The PDK used here is ASAP7 with modified .lib files: the timing, capacitance and power values were changed, while the .lef, .gds and wire RC files are unchanged. All results below are for the modified .lib, and differ from what the original PDK gives.

[config.mk]
export PLATFORM = asap7
export DESIGN_NAME = acc_store_buffer
export DESIGN_NICKNAME = d
export VERILOG_FILES = /design/src/rtl/acc_store_buffer.sv
export SDC_FILE = /design/constraint.sdc
export NUM_CORES = 1
export LEC_CHECK = 0
export BUFFER_PORTS_ARGS = -buffer_cell BUFx2_ASAP7_75t_R
export CAP_MARGIN = 20
export CORE_MARGIN = 2
export CORE_UTILIZATION = 30
export CORNER = WC
export DETAILED_ROUTE_END_ITERATION = 10
export SETUP_SLACK_MARGIN = 50.0
export SYNTH_ARGS = -nofsm -noshare
export SYNTH_HDL_FRONTEND = slang
export SYNTH_SLANG_ARGS = --single-unit
export WC_NLDM_LIB_FILES = /design/modified/asap7sc7p5t_AO_RVT_SS_nldm_211120.lib /design/modified/asap7sc7p5t_INVBUF_RVT_SS_nldm_220122.lib /design/modified/asap7sc7p5t_OA_RVT_SS_nldm_211120.lib /design/modified/asap7sc7p5t_SIMPLE_RVT_SS_nldm_211120.lib /design/modified/asap7sc7p5t_SEQ_RVT_SS_nldm_220123.lib
[constraint.sdc]
# times in ps, capacitances in fF
create_clock -name clock_i -period 705 [get_ports clock_i]
set_input_delay 70.5 -clock clock_i [delete_from_list [all_inputs] [get_ports clock_i]]
set_output_delay 70.5 -clock clock_i [all_outputs]
set_load 5 [all_outputs]
[src/rtl/acc_store_buffer.sv]
// acc_store_buffer: DEPTH-entry FIFO draining ACC stores to data memory.
// Optional load forwarding when ACC_STORE_FWD_EN is defined.
module acc_store_buffer #(
  parameter int DATA_W = 11,
  parameter int ADDR_W = 11,
  parameter int DEPTH  = 4,
  localparam int PW    = $clog2(DEPTH),
  localparam int CW    = PW + 1
) (
  input  logic              clock_i,
  input  logic              reset_n_i,
  input  logic [DATA_W-1:0] Acc_i,
  input  logic [ADDR_W-1:0] Addr_i,
  input  logic              WrRam_i,
  output logic              Full_o,
  output logic              Empty_o,
  output logic [CW-1:0]     Count_o,
  output logic              Overflow_o,
  output logic              MemWr_o,
  output logic [ADDR_W-1:0] MemAddr_o,
  output logic [DATA_W-1:0] MemData_o,
  input  logic              MemReady_i,
  input  logic [ADDR_W-1:0] RdAddr_i,
  output logic              FwdHit_o,
  output logic [DATA_W-1:0] FwdData_o
);

  logic [ADDR_W-1:0] addr_q [DEPTH];
  logic [DATA_W-1:0] data_q [DEPTH];
  logic [DEPTH-1:0]  valid_q;
  logic [PW-1:0]     wr_ptr;
  logic [PW-1:0]     rd_ptr;
  logic [CW-1:0]     count;
  logic              overflow;
  logic              push;
  logic              pop;
  logic              full;
  logic              empty;

  assign full  = (count == CW'(DEPTH));
  assign empty = (count == '0);
  assign push  = WrRam_i && !full;
  assign pop   = !empty && MemReady_i;

  assign Full_o     = full;
  assign Empty_o    = empty;
  assign Count_o    = count;
  assign Overflow_o = overflow;
  assign MemWr_o    = !empty;
  assign MemAddr_o  = empty ? '0 : addr_q[rd_ptr];
  assign MemData_o  = empty ? '0 : data_q[rd_ptr];

  // Entry storage, pointers, occupancy and sticky overflow.
  always_ff @(posedge clock_i or negedge reset_n_i) begin
    if (!reset_n_i) begin
      for (int i = 0; i < DEPTH; i++) begin
        addr_q[i] <= '0;
        data_q[i] <= '0;
      end
      valid_q  <= '0;
      wr_ptr   <= '0;
      rd_ptr   <= '0;
      count    <= '0;
      overflow <= 1'b0;
    end else begin
      if (push) begin
        addr_q[wr_ptr]  <= Addr_i;
        data_q[wr_ptr]  <= Acc_i;
        valid_q[wr_ptr] <= 1'b1;
        wr_ptr          <= wr_ptr + PW'(1);
      end
      if (pop) begin
        valid_q[rd_ptr] <= 1'b0;
        rd_ptr          <= rd_ptr + PW'(1);
      end
      unique case ({push, pop})
        2'b10:   count <= count + CW'(1);
        2'b01:   count <= count - CW'(1);
        default: count <= count;
      endcase
      if (WrRam_i && full)
        overflow <= 1'b1;
    end
  end

`ifdef ACC_STORE_FWD_EN
  logic [PW-1:0]     idx;
  logic              fwd_hit;
  logic [DATA_W-1:0] fwd_data;

  // Scan oldest to newest so the youngest matching entry wins.
  always_comb begin
    idx      = '0;
    fwd_hit  = 1'b0;
    fwd_data = '0;
    for (int i = 0; i < DEPTH; i++) begin
      idx = rd_ptr + PW'(i);
      if (valid_q[idx] && (addr_q[idx] == RdAddr_i)) begin
        fwd_hit  = 1'b1;
        fwd_data = data_q[idx];
      end
    end
  end

  assign FwdHit_o  = fwd_hit;
  assign FwdData_o = fwd_data;
`else
  logic unused_fwd;

  assign unused_fwd = ^{RdAddr_i, valid_q};
  assign FwdHit_o   = 1'b0;
  assign FwdData_o  = '0;
`endif

endmodule

[asap7_excerpts/config.mk]
# Some lines of asap7/config.mk
# The design's config.mk overrides what is set with ?=.
export DONT_USE_CELLS          = *x1p*_ASAP7* *xp*_ASAP7*
export DONT_USE_CELLS          += SDF* ICG*
export IO_PLACER_H             ?= M4
export IO_PLACER_V             ?= M5
export MIN_ROUTING_LAYER       ?= M2
export MIN_CLK_ROUTING_LAYER   ?= M4
export MAX_ROUTING_LAYER       ?= M7
[asap7_excerpts/tech.lef]
# Some lines of asap7/lef/asap7_tech_1x_201209.lef
LAYER M1
  TYPE ROUTING ;
  DIRECTION VERTICAL ;
  PITCH 0.036 ;
  WIDTH 0.018 ;
END M1
LAYER M2
  TYPE ROUTING ;
  DIRECTION HORIZONTAL ;
  WIDTH 0.018 ;
  PITCH 0.045 0.036 ;
END M2
LAYER M3
  TYPE ROUTING ;
  DIRECTION VERTICAL ;
  PITCH 0.036 ;
  WIDTH 0.018 ;
END M3
LAYER M4
  TYPE ROUTING ;
  DIRECTION HORIZONTAL ;
  PITCH 0.048 ;
  WIDTH 0.024 ;
END M4
LAYER M5
  TYPE ROUTING ;
  DIRECTION VERTICAL ;
  PITCH 0.048 ;
  WIDTH 0.024 ;
END M5
LAYER M6
  TYPE ROUTING ;
  DIRECTION HORIZONTAL ;
  PITCH 0.064 ;
  WIDTH 0.032 ;
END M6
LAYER M7
  TYPE ROUTING ;
  DIRECTION VERTICAL ;
  PITCH 0.064 ;
  WIDTH 0.032 ;
  TYPE ROUTING ;
  DIRECTION VERTICAL ;
END M7
# Some lines of asap7/lef/asap7sc7p5t_28_R_1x_220121a.lef
SITE asap7sc7p5t
  CLASS CORE ;
  SIZE 0.054 BY 0.270 ;
END asap7sc7p5t
[asap7_excerpts/setRC.tcl]
# Some lines of asap7/setRC.tcl
# Resistance in kohm and capacitance in fF, per um of wire. Final timing uses extracted values instead.
set_layer_rc -layer M2 -resistance 4.62311E-02 -capacitance 1.84542E-01
set_layer_rc -layer M3 -resistance 3.63251E-02 -capacitance 1.53955E-01
set_layer_rc -layer M4 -resistance 2.03083E-02 -capacitance 1.89434E-01
set_layer_rc -layer M5 -resistance 1.93005E-02 -capacitance 1.71593E-01
set_layer_rc -layer M6 -resistance 1.18619E-02 -capacitance 1.76146E-01
set_layer_rc -layer M7 -resistance 1.25311E-02 -capacitance 1.47030E-01
set_wire_rc -signal -resistance 3.23151E-02 -capacitance 1.73323E-01
set_wire_rc -clock -resistance 5.13971E-02 -capacitance 1.44549E-01
[asap7_excerpts/modified/cells.lib]
/* modified .lib: these are not the original PDK's values */
/* An excerpt, not the whole library; the values are the modified ones that the flow read. It holds,
   for a selection of cell families, the type with the most instances after synthesis of run 1. Some
   cells of the worst setup path after layout of run 1 are included. Some of that path's arcs have
   their delay table, with only the index points near the path's slews and loads. The other tables
   are samples, cut to their first index points. Units and nominal conditions, the same in each
   file, are given once. Other cells, attributes and tables are omitted. */
/* /design/modified/asap7sc7p5t_AO_RVT_SS_nldm_211120.lib (modified) */
library (asap7sc7p5t_AO_RVT_SS_nldm_211120) {
  delay_model : table_lookup;
  capacitive_load_unit (1,ff);
  leakage_power_unit : "1pW";
  time_unit : "1ps";
  voltage_unit : "1V";
  nom_voltage : 0.63;
  lu_table_template (delay_template_7x7_x1) {
    variable_1 : input_net_transition;
    variable_2 : total_output_net_capacitance;
  }
  cell (AO21x2_ASAP7_75t_R) {
    area : 0.10206;
    leakage_power () {
      value : 1634.77;
    }
    pin (Y) {
      direction : output;
      function : "(A1 * A2) + (B)";
      timing () {
        related_pin : "A1";
        timing_sense : positive_unate;
        timing_type : combinational;
        cell_rise (delay_template_7x7_x1) {
          index_1 ("5, 10, 20");
          index_2 ("1.44, 2.88, 5.76");
          values ( \
            "36.6097, 43.8005, 56.389", \
            "38.2495, 45.4374, 58.0366", \
            "41.4196, 48.5771, 61.1709" \
          );
        }
      }
    }
    pin (A1) {
      direction : input;
      capacitance : 0.489205;
      rise_capacitance : 0.489205;
      fall_capacitance : 0.482623;
    }
    pin (A2) {
      direction : input;
      capacitance : 0.503202;
      rise_capacitance : 0.503202;
      fall_capacitance : 0.503103;
    }
    pin (B) {
      direction : input;
      capacitance : 0.503774;
      rise_capacitance : 0.500207;
      fall_capacitance : 0.503774;
    }
  }
}
/* /design/modified/asap7sc7p5t_INVBUF_RVT_SS_nldm_220122.lib (modified) */
library (asap7sc7p5t_INVBUF_RVT_SS_nldm_211120) {
  lu_table_template (delay_template_7x7_x1) {
    variable_1 : input_net_transition;
    variable_2 : total_output_net_capacitance;
  }
  cell (BUFx10_ASAP7_75t_R) {
    area : 0.20412;
    pin (Y) {
      direction : output;
      function : "A";
      timing () {
        related_pin : "A";
        timing_sense : positive_unate;
        timing_type : combinational;
        cell_fall (delay_template_7x7_x1) {
          index_1 ("80, 160, 320");
          index_2 ("5.76, 11.52");
          values ( \
            "59.6972, 64.4641", \
            "77.6438, 82.9087", \
            "101.054, 106.887" \
          );
        }
      }
    }
    pin (A) {
      direction : input;
      capacitance : 0.831434;
      rise_capacitance : 0.831434;
      fall_capacitance : 0.831272;
    }
  }
  cell (BUFx12f_ASAP7_75t_R) {
    area : 0.26244;
    pin (Y) {
      direction : output;
      function : "A";
      timing () {
        related_pin : "A";
        timing_sense : positive_unate;
        timing_type : combinational;
        cell_fall (delay_template_7x7_x1) {
          index_1 ("10, 20");
          index_2 ("5.76, 11.52, 23.04");
          values ( \
            "26.2636, 29.8381, 35.8814", \
            "29.9311, 33.5163, 39.494" \
          );
        }
      }
    }
    pin (A) {
      direction : input;
      capacitance : 1.61008;
      rise_capacitance : 1.61008;
      fall_capacitance : 1.60937;
    }
  }
  cell (BUFx3_ASAP7_75t_R) {
    area : 0.08748;
    leakage_power () {
      value : 3026.87;
    }
    pin (Y) {
      direction : output;
      function : "A";
    }
    pin (A) {
      direction : input;
      capacitance : 0.434903;
      rise_capacitance : 0.434865;
      fall_capacitance : 0.434903;
    }
  }
  cell (INVx1_ASAP7_75t_R) {
    area : 0.04374;
    leakage_power () {
      value : 876.876;
    }
    pin (Y) {
      direction : output;
      function : "!A";
      timing () {
        related_pin : "A";
        timing_sense : negative_unate;
        timing_type : combinational;
        cell_rise (delay_template_7x7_x1) {
          index_1 ("5, 10");
          index_2 ("0.72, 1.44, 2.88");
          values ( \
            "18.6797, 27.4918, 44.892", \
            "22.0063, 30.8792, 48.2993" \
          );
        }
      }
    }
    pin (A) {
      direction : input;
      capacitance : 0.44565;
      rise_capacitance : 0.44565;
      fall_capacitance : 0.445146;
    }
  }
}
/* /design/modified/asap7sc7p5t_OA_RVT_SS_nldm_211120.lib (modified) */
library (asap7sc7p5t_OA_RVT_SS_nldm_211120) {
  lu_table_template (delay_template_7x7_x1) {
    variable_1 : input_net_transition;
    variable_2 : total_output_net_capacitance;
  }
  power_lut_template (power_template_7x7_x1) {
    variable_1 : input_transition_time;
    variable_2 : total_output_net_capacitance;
  }
  cell (OA211x2_ASAP7_75t_R) {
    area : 0.11664;
    leakage_power () {
      value : 2693.66;
    }
    pin (Y) {
      direction : output;
      function : "(A1 * B * C) + (A2 * B * C)";
      timing () {
        related_pin : "A1";
        timing_sense : positive_unate;
        timing_type : combinational;
        cell_fall (delay_template_7x7_x1) {
          index_1 ("10, 20, 40");
          index_2 ("1.44, 2.88, 5.76");
          values ( \
            "89.9368, 100.925, 118.392", \
            "94.007, 104.983, 122.331", \
            "102.395, 113.379, 130.844" \
          );
        }
      }
      internal_power () {
        related_pin : "C";
        when : "(!A1 * A2 * B)";
        rise_power (power_template_7x7_x1) {
          index_1 ("5, 10");
          index_2 ("1.44, 2.88, 5.76");
          values ( \
            "0.171603, 0.1761, 0.182494", \
            "0.170796, 0.175306, 0.181759" \
          );
        }
      }
    }
    pin (A1) {
      direction : input;
      capacitance : 0.334863;
      rise_capacitance : 0.33304;
      fall_capacitance : 0.334863;
    }
    pin (A2) {
      direction : input;
      capacitance : 0.356238;
      rise_capacitance : 0.356238;
      fall_capacitance : 0.355905;
    }
    pin (B) {
      direction : input;
      capacitance : 0.270057;
      rise_capacitance : 0.270057;
      fall_capacitance : 0.266352;
    }
    pin (C) {
      direction : input;
      capacitance : 0.277615;
      rise_capacitance : 0.277615;
      fall_capacitance : 0.272519;
    }
  }
  cell (OA21x2_ASAP7_75t_R) {
    area : 0.10206;
    pin (Y) {
      direction : output;
      function : "(A1 * B) + (A2 * B)";
      timing () {
        related_pin : "A2";
        timing_sense : positive_unate;
        timing_type : combinational;
        cell_fall (delay_template_7x7_x1) {
          index_1 ("10, 20, 40, 80");
          index_2 ("1.44, 2.88, 5.76");
          values ( \
            "67.5207, 77.0503, 92.6905", \
            "72.445, 81.9835, 97.6126", \
            "83.6086, 93.0992, 108.297", \
            "102.293, 112.14, 128.222" \
          );
        }
      }
    }
    pin (A1) {
      direction : input;
      capacitance : 0.379624;
      rise_capacitance : 0.376165;
      fall_capacitance : 0.379624;
    }
    pin (A2) {
      direction : input;
      capacitance : 0.401764;
      rise_capacitance : 0.401764;
      fall_capacitance : 0.401187;
    }
    pin (B) {
      direction : input;
      capacitance : 0.39339;
      rise_capacitance : 0.39339;
      fall_capacitance : 0.388905;
    }
  }
}
/* /design/modified/asap7sc7p5t_SIMPLE_RVT_SS_nldm_211120.lib (modified) */
library (asap7sc7p5t_SIMPLE_RVT_SS_nldm_211120) {
  lu_table_template (delay_template_7x7_x1) {
    variable_1 : input_net_transition;
    variable_2 : total_output_net_capacitance;
  }
  power_lut_template (power_template_7x7_x1) {
    variable_1 : input_transition_time;
    variable_2 : total_output_net_capacitance;
  }
  cell (AND3x1_ASAP7_75t_R) {
    area : 0.08748;
    leakage_power () {
      value : 1176.08;
    }
    pin (Y) {
      direction : output;
      function : "(A * B * C)";
      timing () {
        related_pin : "A";
        timing_sense : positive_unate;
        timing_type : combinational;
        cell_rise (delay_template_7x7_x1) {
          index_1 ("5, 10, 20");
          index_2 ("0.72, 1.44");
          values ( \
            "36.5702, 43.2228", \
            "37.9506, 44.564", \
            "41.1148, 47.7477" \
          );
        }
      }
    }
    pin (A) {
      direction : input;
      capacitance : 0.499288;
      rise_capacitance : 0.497812;
      fall_capacitance : 0.499288;
    }
    pin (B) {
      direction : input;
      capacitance : 0.465131;
      rise_capacitance : 0.465131;
      fall_capacitance : 0.456805;
    }
    pin (C) {
      direction : input;
      capacitance : 0.464412;
      rise_capacitance : 0.464412;
      fall_capacitance : 0.454478;
    }
  }
  cell (NAND2x1_ASAP7_75t_R) {
    area : 0.08748;
    leakage_power () {
      value : 1030.1;
    }
    pin (Y) {
      direction : output;
      function : "(!A) + (!B)";
      timing () {
        related_pin : "A";
        timing_sense : negative_unate;
        timing_type : combinational;
        cell_rise (delay_template_7x7_x1) {
          index_1 ("5, 10");
          index_2 ("0.72, 1.44");
          values ( \
            "17.2097, 22.6666", \
            "19.1, 24.6038" \
          );
        }
      }
    }
    pin (A) {
      direction : input;
      capacitance : 0.63818;
      rise_capacitance : 0.63818;
      fall_capacitance : 0.61577;
    }
    pin (B) {
      direction : input;
      capacitance : 0.637866;
      rise_capacitance : 0.637803;
      fall_capacitance : 0.637866;
    }
  }
  cell (NOR2x1_ASAP7_75t_R) {
    area : 0.08748;
    leakage_power () {
      value : 1514.83;
    }
    pin (Y) {
      direction : output;
      function : "(!A * !B)";
      timing () {
        related_pin : "A";
        timing_sense : negative_unate;
        timing_type : combinational;
        cell_rise (delay_template_7x7_x1) {
          index_1 ("5, 10, 20");
          index_2 ("0.72, 1.44");
          values ( \
            "14.2236, 18.9667", \
            "15.8883, 20.6666", \
            "18.7702, 23.5842" \
          );
        }
      }
      internal_power () {
        related_pin : "B";
        rise_power (power_template_7x7_x1) {
          index_1 ("5, 10, 20");
          index_2 ("0.72, 1.44, 2.88");
          values ( \
            "0.177272, 0.179852, 0.181269", \
            "0.172519, 0.175614, 0.178203", \
            "0.168685, 0.171203, 0.175068" \
          );
        }
      }
    }
    pin (A) {
      direction : input;
      capacitance : 0.629937;
      rise_capacitance : 0.611772;
      fall_capacitance : 0.629937;
    }
    pin (B) {
      direction : input;
      capacitance : 0.640288;
      rise_capacitance : 0.640288;
      fall_capacitance : 0.639134;
    }
  }
  cell (OR3x1_ASAP7_75t_R) {
    area : 0.08748;
    leakage_power () {
      value : 1273.84;
    }
    pin (Y) {
      direction : output;
      function : "(A) + (B) + (C)";
      timing () {
        related_pin : "A";
        timing_sense : positive_unate;
        timing_type : combinational;
        cell_rise (delay_template_7x7_x1) {
          index_1 ("5, 10");
          index_2 ("0.72, 1.44");
          values ( \
            "19.8283, 24.8515", \
            "21.6259, 26.6738" \
          );
        }
      }
    }
    pin (A) {
      direction : input;
      capacitance : 0.406392;
      rise_capacitance : 0.406392;
      fall_capacitance : 0.405845;
    }
    pin (B) {
      direction : input;
      capacitance : 0.378068;
      rise_capacitance : 0.373189;
      fall_capacitance : 0.378068;
    }
    pin (C) {
      direction : input;
      capacitance : 0.378454;
      rise_capacitance : 0.371843;
      fall_capacitance : 0.378454;
    }
  }
  cell (TIEHIx1_ASAP7_75t_R) {
    area : 0.04374;
    leakage_power () {
      value : 1.2978;
    }
    pin (H) {
      direction : output;
      function : "1";
    }
  }
  cell (XNOR2x2_ASAP7_75t_R) {
    area : 0.16038;
    leakage_power () {
      value : 2328.77;
    }
    pin (Y) {
      direction : output;
      function : "(A * B) + (!A * !B)";
      timing () {
        related_pin : "A";
        timing_sense : positive_unate;
        timing_type : combinational;
        when : "B";
        cell_rise (delay_template_7x7_x1) {
          index_1 ("5, 10, 20");
          index_2 ("1.44, 2.88");
          values ( \
            "44.794, 53.0607", \
            "46.653, 54.9227", \
            "50.3169, 58.5714" \
          );
        }
      }
    }
    pin (A) {
      direction : input;
      capacitance : 0.667621;
      rise_capacitance : 0.667019;
      fall_capacitance : 0.667621;
    }
    pin (B) {
      direction : input;
      capacitance : 0.635505;
      rise_capacitance : 0.635505;
      fall_capacitance : 0.5725;
    }
  }
}
/* /design/modified/asap7sc7p5t_SEQ_RVT_SS_nldm_220123.lib (modified) */
library (asap7sc7p5t_SEQ_RVT_SS_nldm_220123) {
  lu_table_template (delay_template_7x7) {
    variable_1 : input_net_transition;
    variable_2 : total_output_net_capacitance;
  }
  power_lut_template (passive_power_template_7x1) {
    variable_1 : input_transition_time;
  }
  cell (DFFASRHQNx1_ASAP7_75t_R) {
    area : 0.37908;
    leakage_power () {
      value : 4605.05;
    }
    pin (QN) {
      direction : output;
      function : "IQN";
      timing () {
        related_pin : "CLK";
        timing_sense : non_unate;
        timing_type : rising_edge;
        cell_fall (delay_template_7x7) {
          index_1 ("40, 80");
          index_2 ("1.44, 2.88");
          values ( \
            "188.948, 215.242", \
            "209.394, 235.69" \
          );
        }
      }
    }
    pin (CLK) {
      direction : input;
      capacitance : 0.438322;
      rise_capacitance : 0.438322;
      fall_capacitance : 0.43773;
      internal_power () {
        when : "(!D * !RESETN * !SETN * !QN)";
        rise_power (passive_power_template_7x1) {
          index_1 ("5, 10");
          values ( \
            "0.320525, 0.318151" \
          );
        }
      }
    }
    pin (D) {
      direction : input;
      capacitance : 0.533089;
      rise_capacitance : 0.533089;
      fall_capacitance : 0.52691;
    }
    pin (RESETN) {
      direction : input;
      capacitance : 0.711065;
      rise_capacitance : 0.711065;
      fall_capacitance : 0.708077;
    }
    pin (SETN) {
      direction : input;
      capacitance : 1.03667;
      rise_capacitance : 1.03667;
      fall_capacitance : 1.03616;
    }
    ff (IQN,IQNN) {
      clear : "!SETN";
      clocked_on : "CLK";
      next_state : "!D";
      preset : "!RESETN";
    }
  }
}
# results with the modified .lib
Cells and area after synthesis of run 1, for the excerpt's cell types
cells by type
  library cell                   number  area (um^2)
  DFFASRHQNx1                    96      36.392
  NOR2x1                         70      6.124
  INVx1                          50      2.187
  OA211x2                        49      5.715
  NAND2x1                        47      4.112
  AO21x2                         46      4.695
  BUFx3                          26      2.274
  AND3x1                         25      2.187
  OA21x2                         22      2.245
  BUFx12f                        8       2.100
  XNOR2x2                        4       0.642
  OR3x1                          4       0.350
  TIEHIx1                        1       0.044
  types not in the excerpt (13)  99      9.521
  all cells                      547     78.586

Slew, load and delay along the final worst setup path of run 1
With extracted wires. A load is pins plus wire; the timer also models wire resistance, so a delay can differ from the table's value at that load.

launch
  path kind = register to output
  clock arrival at the launching flip-flop = 96.0 ps

arcs
  library cell  timing arc  edges         wire delay to the input (ps)  input transition (ps)  fanout  load (fF)  cell delay (ps)
  DFFASRHQNx1   CLK -> QN   rise -> fall  0.0                           45.6                   2       1.90       200.1
  BUFx10        A -> Y      fall -> fall  0.1                           93.2                   2       2.53       59.9
  BUFx12f       A -> Y      fall -> fall  0.2                           18.0                   4       6.20       29.2
  BUFx6f        A -> Y      fall -> fall  0.7                           14.0                   11      7.19       32.1
  OA211x2       A1 -> Y     fall -> fall  1.2                           20.9                   1       0.56       87.6
  OA21x2        A2 -> Y     fall -> fall  0.0                           35.6                   1       1.71       82.9
  BUFx6f        A -> Y      fall -> fall  0.3                           34.7                   1       5.22       37.4

at the end point
  data arrival time = 628.3 ps
  data required time = 634.5 ps
  path slack = 6.2 ps

# results with the modified .lib
==> flow_metrics.env, run 1 <==
export IMPL_status="finished, final reports clean"
export IMPL_areaGrowthSynthToFinish_pct=19.5
export IMPL_synth_cell_area_um2=78.6
export IMPL_initial_core_util_pct=30.7
export IMPL_peakVddDrop_mv=2.68
export IMPL_gp_congestion=0.537
export IMPL_finalSetupViolCount=0
export IMPL_gr_total_overflow=0
export IMPL_switching_share_pct=29.1
export IMPL_synth_top_cell_area_share_pct=46.3
export IMPL_fin_ws_ps=6.19
export IMPL_yosysMostFrequentCell="DFFASRHQNx1"
export IMPL_wire_per_inst_um=2.07
export IMPL_avgViaCountPerCell=6.22
export IMPL_ant_nets=0
export IMPL_p_seq_share_pct=34.6
export IMPL_ys_top_cells_by_count="96 x DFFASRHQNx1, 70 x NOR2x1, 50 x INVx1"
export IMPL_grt_max_degree=55
export IMPL_clk_pin_slew_ps=46
export IMPL_drt_wl_total_um=1710
export IMPL_hold_viol=0
export IMPL_end_kind="primary output"
export IMPL_chipWidth_um=20.2
export IMPL_fin_cells=827
export IMPL_drv_slew=0
export IMPL_worstPathArrival_ps=628
export IMPL_synth_cells=547
export IMPL_drive_gt1_share_pct=37.7
export IMPL_relSlewSlack_pct=49.9
export IMPL_cts_sinks=96
export IMPL_period_minus_slack_ps=699
export IMPL_worst_slew_pin_slew_ps=160
export IMPL_power_switching_mw=0.298
export IMPL_ios=78
export IMPL_remaining_drc_errors=0
export IMPL_path_class="reg -> out"
export IMPL_cts_tree="built"
export IMPL_first_pass_iters=4
export IMPL_finClkSkew_ps=7.73
export IMPL_ys_ff_latch=96
export IMPL_io_buffers=54
export IMPL_hp_class="in -> reg"
export IMPL_grt_pass1_wl_um=2540
export IMPL_async_reset_ff_share_pct=100
export IMPL_clk_latency_ps=96
export IMPL_post_dp_cell_area_um2=83.4
export IMPL_cts_root_buf="BUFx4"
export IMPL_power_leakage_nw=981
export IMPL_clockBufferDepth=2
export IMPL_required_ps=635
export IMPL_grt_pass1_vias=4544
export IMPL_dpl_worst_slack_ps=51.8
export IMPL_finalInstanceArea_um2=93.9
export IMPL_nets=741
export IMPL_num_rows=59
export IMPL_dpl_hpwl_um=956
export IMPL_clockPowerShare_pct=7.5
export IMPL_grt_use_total_pct=4.92
export IMPL_synthTopCellsByArea="DFFASRHQNx1 46%, NOR2x1 7.8%, OA211x2 7.3%"
export IMPL_max_freq_mhz=1430
export IMPL_internal_power_mw=0.728
export IMPL_p_total_mw=1.03
export IMPL_avgSynthCellArea_um2=0.144
export IMPL_finalCritPeriodShare_pct=99.1
export IMPL_rsz0062_at_grt="yes"
export IMPL_yosys_area_top_type="DFFASRHQNx1"
export IMPL_htree_levels=3
export IMPL_power_density_mw_per_mm2=10900
export IMPL_die_h_um=20.2
export IMPL_coreArea_um2=256
export IMPL_via_count=5148
export IMPL_synth_top_flop_cell="DFFASRHQNx1"
export IMPL_combPwrFrac_pct=58.0
export IMPL_first_iter_violations=125
export IMPL_cts_buffers=9
export IMPL_synth_seq_area_share_pct=46.3
export IMPL_ys_warn_count=1
export IMPL_n_antenna_cell=0
export IMPL_startpoint_type="register"
export IMPL_die_area_um2=407
export IMPL_crit_fanout=11
export IMPL_dp_cells=760
export IMPL_netlist_cell_type_count=26
export IMPL_cap_violations=0
## stage by stage
stage | hold slack [ps] | TNS, ps | util, %
after detailed placement | 77.5 | 0 | 32.5
after global placement | 77.7 | 0 | 32.5
final | 14.7 | 0 | 36.6
after CTS | 4.93 | 0 | 35.6
after floorplan | 18.2 | 0 | -
after global routing | 6.68 | -175 | 36.6
## path summary, 6_finish.rpt
path                                 end  cells after the start       from  slack [ps]
setup / recovery           MemAddr_o[10]                      6  rd_ptr[0]           6
hold / removal                addr_q[37]                      3  Addr_i[4]          15
setup reg to reg              data_q[28]                      4  wr_ptr[0]         112
hold reg to reg                data_q[5]                      2  data_q[5]         175
max in group asynchronous     addr_q[28]                      5  reset_n_i         588
min in group asynchronous      data_q[7]                      5  reset_n_i          27
## cell families after synthesis
kind of cell,after synthesis,share of synthesized area (%)
and+or+nand+nor,150,16.8
other,2,0.111
buffers and inverters,131,14.4
DFF,96,46.3
AOI/OAI and AO/OA,163,21.3
xor gates and xnor gates,5,1.04
## state kept, by name, indices dropped and copies added, names as in the netlist
signal      flops
rd_ptr          2
Count_o         3
wr_ptr          2
Overflow_o      1
addr_q         44
data_q         44
## power by group through the flow
stage	Sequential (mW)	Combinational [mW]	Clock [mW]
final	0.355	0.596	0.0765
after global placement	0.361	0.444	0
after global routing	0.359	0.620	0.0813
after floorplan	0.358	0.457	0
after detailed placement	0.362	0.445	0
after CTS	0.355	0.548	0.0776
## per-layer routing
metal	up-vias	routed length, um	GRT usage [%]
M7	-	0	0
M6	0	0	0
M5	0	64	1.69
M4	54	142	1.33
M3	287	830	9.64
M2	2850	675	11.4
M1	1957	-	-
## area by class of cell
cell class	count	area, um2
timing repair buffer	115	14.2
multi-input combinational	318	31.1
clock buffer	10	1.01
tap	118	3.44
inverter	55	2.54
fill	1278	162
clock inverter	6	0.510
timing repair inverter	1	0.0729
tie	108	4.72
sequential	96	36.4
## critical path, cell delays in order (launching register included)
cell and delay, ps:
DFFASRHQNx1 200, BUFx10 60, BUFx12f 29, BUFx6f 32, OA211x2 88, OA21x2 83
BUFx6f 37
## layout by cell type (no fill, tap or decap), drive strengths merged
cell type / instances
AO21: 91
TIEHI: 96
AOI21: 1
AND2: 1
NAND2: 49
OR3: 4
OA211: 49
DFFASRHQN: 96
OR2: 1
AND3: 25
NOR2: 70
XNOR2: 5
INV: 62
OA21: 22
BUF: 125
TIELO: 12
## what timing repair did
action,in CTS,in global routing
hold buffers,27,1
cloned,7,5
setup endpoints to repair,24,22
pin swaps,39,22
hold endpoints to repair,110,1
setup buffers,9,2
No activity file was read; power rests on OpenSTA's default activity.
==> run 2: changes to the inputs <==
Settings changed: PLACE_DENSITY_LB_ADDON set to 0.12.
# results with the modified .lib
==> flow_metrics.env, run 2 (synthesis results as in run 1) <==
export IMPL_status="finished, final reports clean"
export IMPL_wirelength_m2_um=714
export IMPL_initial_core_util_pct=30.7
export IMPL_die_h_um=20.2
export IMPL_hold_viol=0
export IMPL_drt_wl_total_um=1710
export IMPL_ios=78
export IMPL_cts_sinks=96
export IMPL_die_area_um2=407
export IMPL_final_util_pct=35.7
export IMPL_finalSetupViolCount=0
export IMPL_clockBufferDepth=2
export IMPL_seq_area_um2=36.4
export IMPL_dpl_hpwl_um=1070
export IMPL_gr_total_overflow=0
export IMPL_cts_root_buf="BUFx4"
export IMPL_finalCritPeriodShare_pct=95.2
export IMPL_finalInstanceArea_um2=91.4
export IMPL_cap_violations=0
export IMPL_fillerInstances=1252
export IMPL_post_dp_cell_area_um2=84.0
export IMPL_dpl_worst_slack_ps=71.4
export IMPL_io_buffers=54
export IMPL_topRoutingLayerUsed="M5"
export IMPL_grt_use_total_pct=4.94
export IMPL_wire_per_inst_um=2.09
export IMPL_layout_common_cells="96 x DFFASRHQNx1, 96 x TIEHIx1, 70 x NOR2x1, 59 x BUFx2, 50 x INVx1"
export IMPL_avgViaCountPerCell=6.19
export IMPL_drive_gt1_share_pct=36.6
export IMPL_slowest_delay_ps=193
export IMPL_path_class="reg -> out"
export IMPL_relSlewSlack_pct=20.7
export IMPL_max_freq_mhz=1490
export IMPL_worstPathArrival_ps=601
export IMPL_fin_ws_ps=33.6
export IMPL_cts_buffers=9
export IMPL_end_kind="primary output"
export IMPL_cts_tree="built"
export IMPL_period_minus_slack_ps=671
export IMPL_grt_pass1_vias=4695
export IMPL_n_antenna_cell=0
export IMPL_worst_path_buf_inv=3
export IMPL_cp_slowest_cell="DFFASRHQNx1"
export IMPL_peakVddDrop_mv=3.24
export IMPL_hp_class="in -> reg"
export IMPL_first_pass_iters=4
export IMPL_crit_fanout=15
export IMPL_finClkSkew_ps=7.92
export IMPL_startpoint_type="register"
export IMPL_via_count=5042
export IMPL_hold_worst_slack_ps=11.6
export IMPL_required_ps=635
export IMPL_routed_wl_m4_um=103
export IMPL_power_density_mw_per_mm2=10600
export IMPL_cp_top_family="flip-flops"
export IMPL_fin_setup_tns_ps=0
export IMPL_crit_chain="INVx3 -> BUFx6f -> OA211x2 -> OA21x2 -> BUFx6f"
export IMPL_clk_pin_slew_ps=50
export IMPL_chipWidth_um=20.2
export IMPL_areaGrowthSynthToFinish_pct=16.3
export IMPL_first_iter_violations=129
export IMPL_rsz0062_at_grt="yes"
export IMPL_htree_levels=3
export IMPL_power_leakage_nw=918
export IMPL_clk_latency_ps=97
export IMPL_remaining_drc_errors=0
export IMPL_ant_nets=0
export IMPL_gp_congestion=0.524
export IMPL_nets=729
export IMPL_drv_slew=0
export IMPL_crit_path_frequent_cell="BUFx6f"
export IMPL_coreArea_um2=256
export IMPL_worst_slew_pin_slew_ps=254
export IMPL_dr_wl_m3_um=836
export IMPL_grt_pass1_wl_um=2580
export IMPL_grt_max_degree=96
export IMPL_multiInputGateArea_um2=31.1
export IMPL_num_rows=59
run 2: area by class of cell:
| cell class | instances | area share, % |
|---|---|---|
| clock buffers | 9 | 1.00 |
| tie cells | 108 | 5.17 |
| clock inverters | 7 | 1.20 |
| flip-flops and latches | 96 | 39.8 |
| multi-input cells | 318 | 34.0 |
| well taps | 118 | 3.76 |
| repair buffers | 104 | 12.3 |
| inverters | 55 | 2.76 |
run 2: worst min-delay path, delay by kind of cell:
family	cells	cell delay, ps
AOI/OAI and AO/OA	1	40
buffers and inverters	2	56
run 2: layer usage:
layer / global-route usage (%) / vias up
M1: - / 1932
M2: 11.1 / 2885
M3: 9.95 / 182
M4: 1.26 / 43
M5: 1.75 / 0
M6: 0 / 0
M7: 0 / -
run 2: path summary, 6_finish.rpt:
path | start | end | slack, ps | depth (start not counted)
max in group asynchronous | reset_n_i | addr_q[9] | 555 | 5
setup / recovery | rd_ptr[1] | MemAddr_o[5] | 34 | 5
setup reg to reg | wr_ptr[0] | data_q[31] | 93 | 4
min in group asynchronous | reset_n_i | addr_q[12] | 18 | 5
hold reg to reg | data_q[5] | data_q[5] | 171 | 2
hold / removal | Addr_i[7] | addr_q[7] | 12 | 3
run 2: stage by stage:
step | cells | power, mW
finish | 815 | 0.968
global route | 815 | 1.01
CTS | 812 | 0.904
detailed placement | 764 | 0.816
global placement | 764 | 0.813
floorplan | 653 | 0.815
run 2: report_power, final:
group / switching (mW) / internal [mW] / total, mW
logic: 0.212 / 0.320 / 0.533
registers: 0.0325 / 0.324 / 0.357
clock network: 0.0447 / 0.0337 / 0.0785
total: 0.290 / 0.678 / 0.968
run 2: timing repair:
action	CTS	global route
gates resized for setup	5	56
hold buffers	28	0
gates cloned	0	2
setup buffers	4	1
setup endpoints to repair	24	22
pin swaps	0	11
hold endpoints to repair	164	0
==> run 3: changes to the inputs <==
Settings changed: PLACE_DENSITY_LB_ADDON 0.12 to 0.08.
# results with the modified .lib
==> flow_metrics.env, run 3 (synthesis results as in run 1) <==
export IMPL_n_antenna_cell=0
export IMPL_worst_slew_pin_slew_ps=245
export IMPL_crit_chain="BUFx10 -> OA211x2 -> OA21x2 -> BUFx3"
export IMPL_min_from="Acc_i[9]"
export IMPL_grt_pass1_vias=4821
export IMPL_crit_fanout=45
export IMPL_hp_class="in -> reg"
export IMPL_required_ps=635
export IMPL_clk_pin_slew_ps=48
export IMPL_crit_start="rd_ptr[0]"
export IMPL_end_kind="primary output"
export IMPL_cp_slowest_cell="DFFASRHQNx1"
export IMPL_period_minus_slack_ps=674
export IMPL_htree_levels=3
export IMPL_coreArea_um2=256
export IMPL_nets=728
export IMPL_avgViaCountPerCell=6.30
export IMPL_cts_root_buf="BUFx4"
export IMPL_initial_core_util_pct=30.7
export IMPL_gp_congestion=0.516
export IMPL_power_leakage_nw=902
export IMPL_die_h_um=20.2
export IMPL_fillerInstances=1272
export IMPL_startpoint_type="register"
export IMPL_drive_gt1_share_pct=35.8
export IMPL_hold_worst_slack_ps=12.1
export IMPL_path_class="reg -> out"
export IMPL_power_density_mw_per_mm2=10600
export IMPL_relSlewSlack_pct=23.3
export IMPL_dpl_hpwl_um=1080
export IMPL_drv_slew=0
export IMPL_finalInstanceArea_um2=90.5
export IMPL_hold_viol=0
export IMPL_finalSetupViolCount=0
export IMPL_die_area_um2=407
export IMPL_num_rows=59
export IMPL_cts_buffers=9
export IMPL_slowest_delay_ps=197
export IMPL_io_buffers=54
export IMPL_first_pass_iters=3
export IMPL_rsz0062_at_grt="yes"
export IMPL_finClkSkew_ps=6.49
export IMPL_post_dp_cell_area_um2=84.3
export IMPL_cp_top_family="flip-flops"
export IMPL_worstPathArrival_ps=603
export IMPL_fin_setup_tns_ps=0
export IMPL_remaining_drc_errors=0
export IMPL_clk_latency_ps=97
export IMPL_worst_path_buf_inv=2
export IMPL_first_iter_violations=124
export IMPL_grt_pass1_wl_um=2680
export IMPL_via_count=5132
export IMPL_cts_sinks=96
export IMPL_drt_wl_total_um=1730
export IMPL_seq_area_um2=36.4
export IMPL_cap_violations=0
export IMPL_wire_per_inst_um=2.13
export IMPL_peakVddDrop_mv=3.49
export IMPL_grt_use_total_pct=5.18
export IMPL_areaGrowthSynthToFinish_pct=15.2
export IMPL_ant_nets=0
export IMPL_r2r_start="Count_o[1]"
export IMPL_multiInputGateArea_um2=30.8
export IMPL_gr_total_overflow=0
export IMPL_grt_max_degree=63
export IMPL_layout_common_cells="96 x DFFASRHQNx1, 96 x TIEHIx1, 70 x NOR2x1, 58 x BUFx2, 50 x INVx1"
export IMPL_ios=78
export IMPL_chipWidth_um=20.2
export IMPL_finalCritPeriodShare_pct=95.6
export IMPL_max_freq_mhz=1480
export IMPL_clockBufferDepth=2
export IMPL_cts_tree="built"
export IMPL_status="finished, final reports clean"
run 3: cell count changes in the layout (fill, tap and decap cells not counted), moves of 2 or more:
cell and delta:
BUFx12f -2, BUFx3 +2, INVx3 -2, INVx5 +3, NAND2x1 +5, NAND2x2 -5
run 3: power breakdown:
group | switching (mW) | internal [mW]
registers | 0.0320 | 0.324
logic | 0.211 | 0.315
clock network | 0.0454 | 0.0336
run 3: repair_timing:
| item | in CTS | in global routing |
|---|---|---|
| endpoints found under the setup margin | 22 | 23 |
| endpoints found under the hold margin | 102 | 13 |
| setup buffers | 2 | 1 |
| resized for setup | 51 | 3 |
| pin swaps | 41 | 29 |
| hold buffers | 26 | 1 |
| cloned | 2 | 0 |
run 3: metal layers:
| metal | part of all wire, % | up-vias | track usage, % | wire length [um] |
|---|---|---|---|---|
| M1 | - | 1930 | - | - |
| M2 | 43 | 2928 | 12.1 | 742 |
| M3 | 47 | 233 | 10.1 | 812 |
| M4 | 7.4 | 41 | 1.74 | 128 |
| M5 | 2.8 | 0 | 1.35 | 48 |
| M6 | 0 | 0 | 0 | 0 |
| M7 | 0 | - | 0 | 0 |
run 3: layout make-up:
class                   instances  area share (%)
clock buffers                   9            1.01
clock inverters                 7           0.966
inverters                      55            2.82
multi-input cells             318            34.0
flip-flops and latches         96            40.2
well taps                     118            3.80
tie cells                     108            5.22
repair buffers                103            12.0
run 3: per-stage QoR:
step	power, mW	instances	setup WS (ps)	utilization (%)
2_1_floorplan	0.815	653	158	-
3_3_place_gp	0.817	766	106	32.9
3_5_place_dp	0.819	766	105	32.9
4_1_cts	0.962	812	25.7	35.1
5_1_grt	0.998	814	5.95	35.3
6_report	0.961	814	31.3	35.3
run 3: final timing paths:
kind / to / slack (ps) / cells after the start
setup / recovery: MemData_o[9] / 31 / 4
hold / removal: data_q[42] / 12 / 3
setup reg to reg: addr_q[25] / 106 / 4
hold reg to reg: data_q[1] / 171 / 2
max in group asynchronous: data_q[34] / 573 / 4
min in group asynchronous: addr_q[11] / 22 / 4
run 3: tightest hold or removal path, delay by kind of cell:
kind	cells	cell delay, ps
compound gates	1	40
buf+inv	2	55
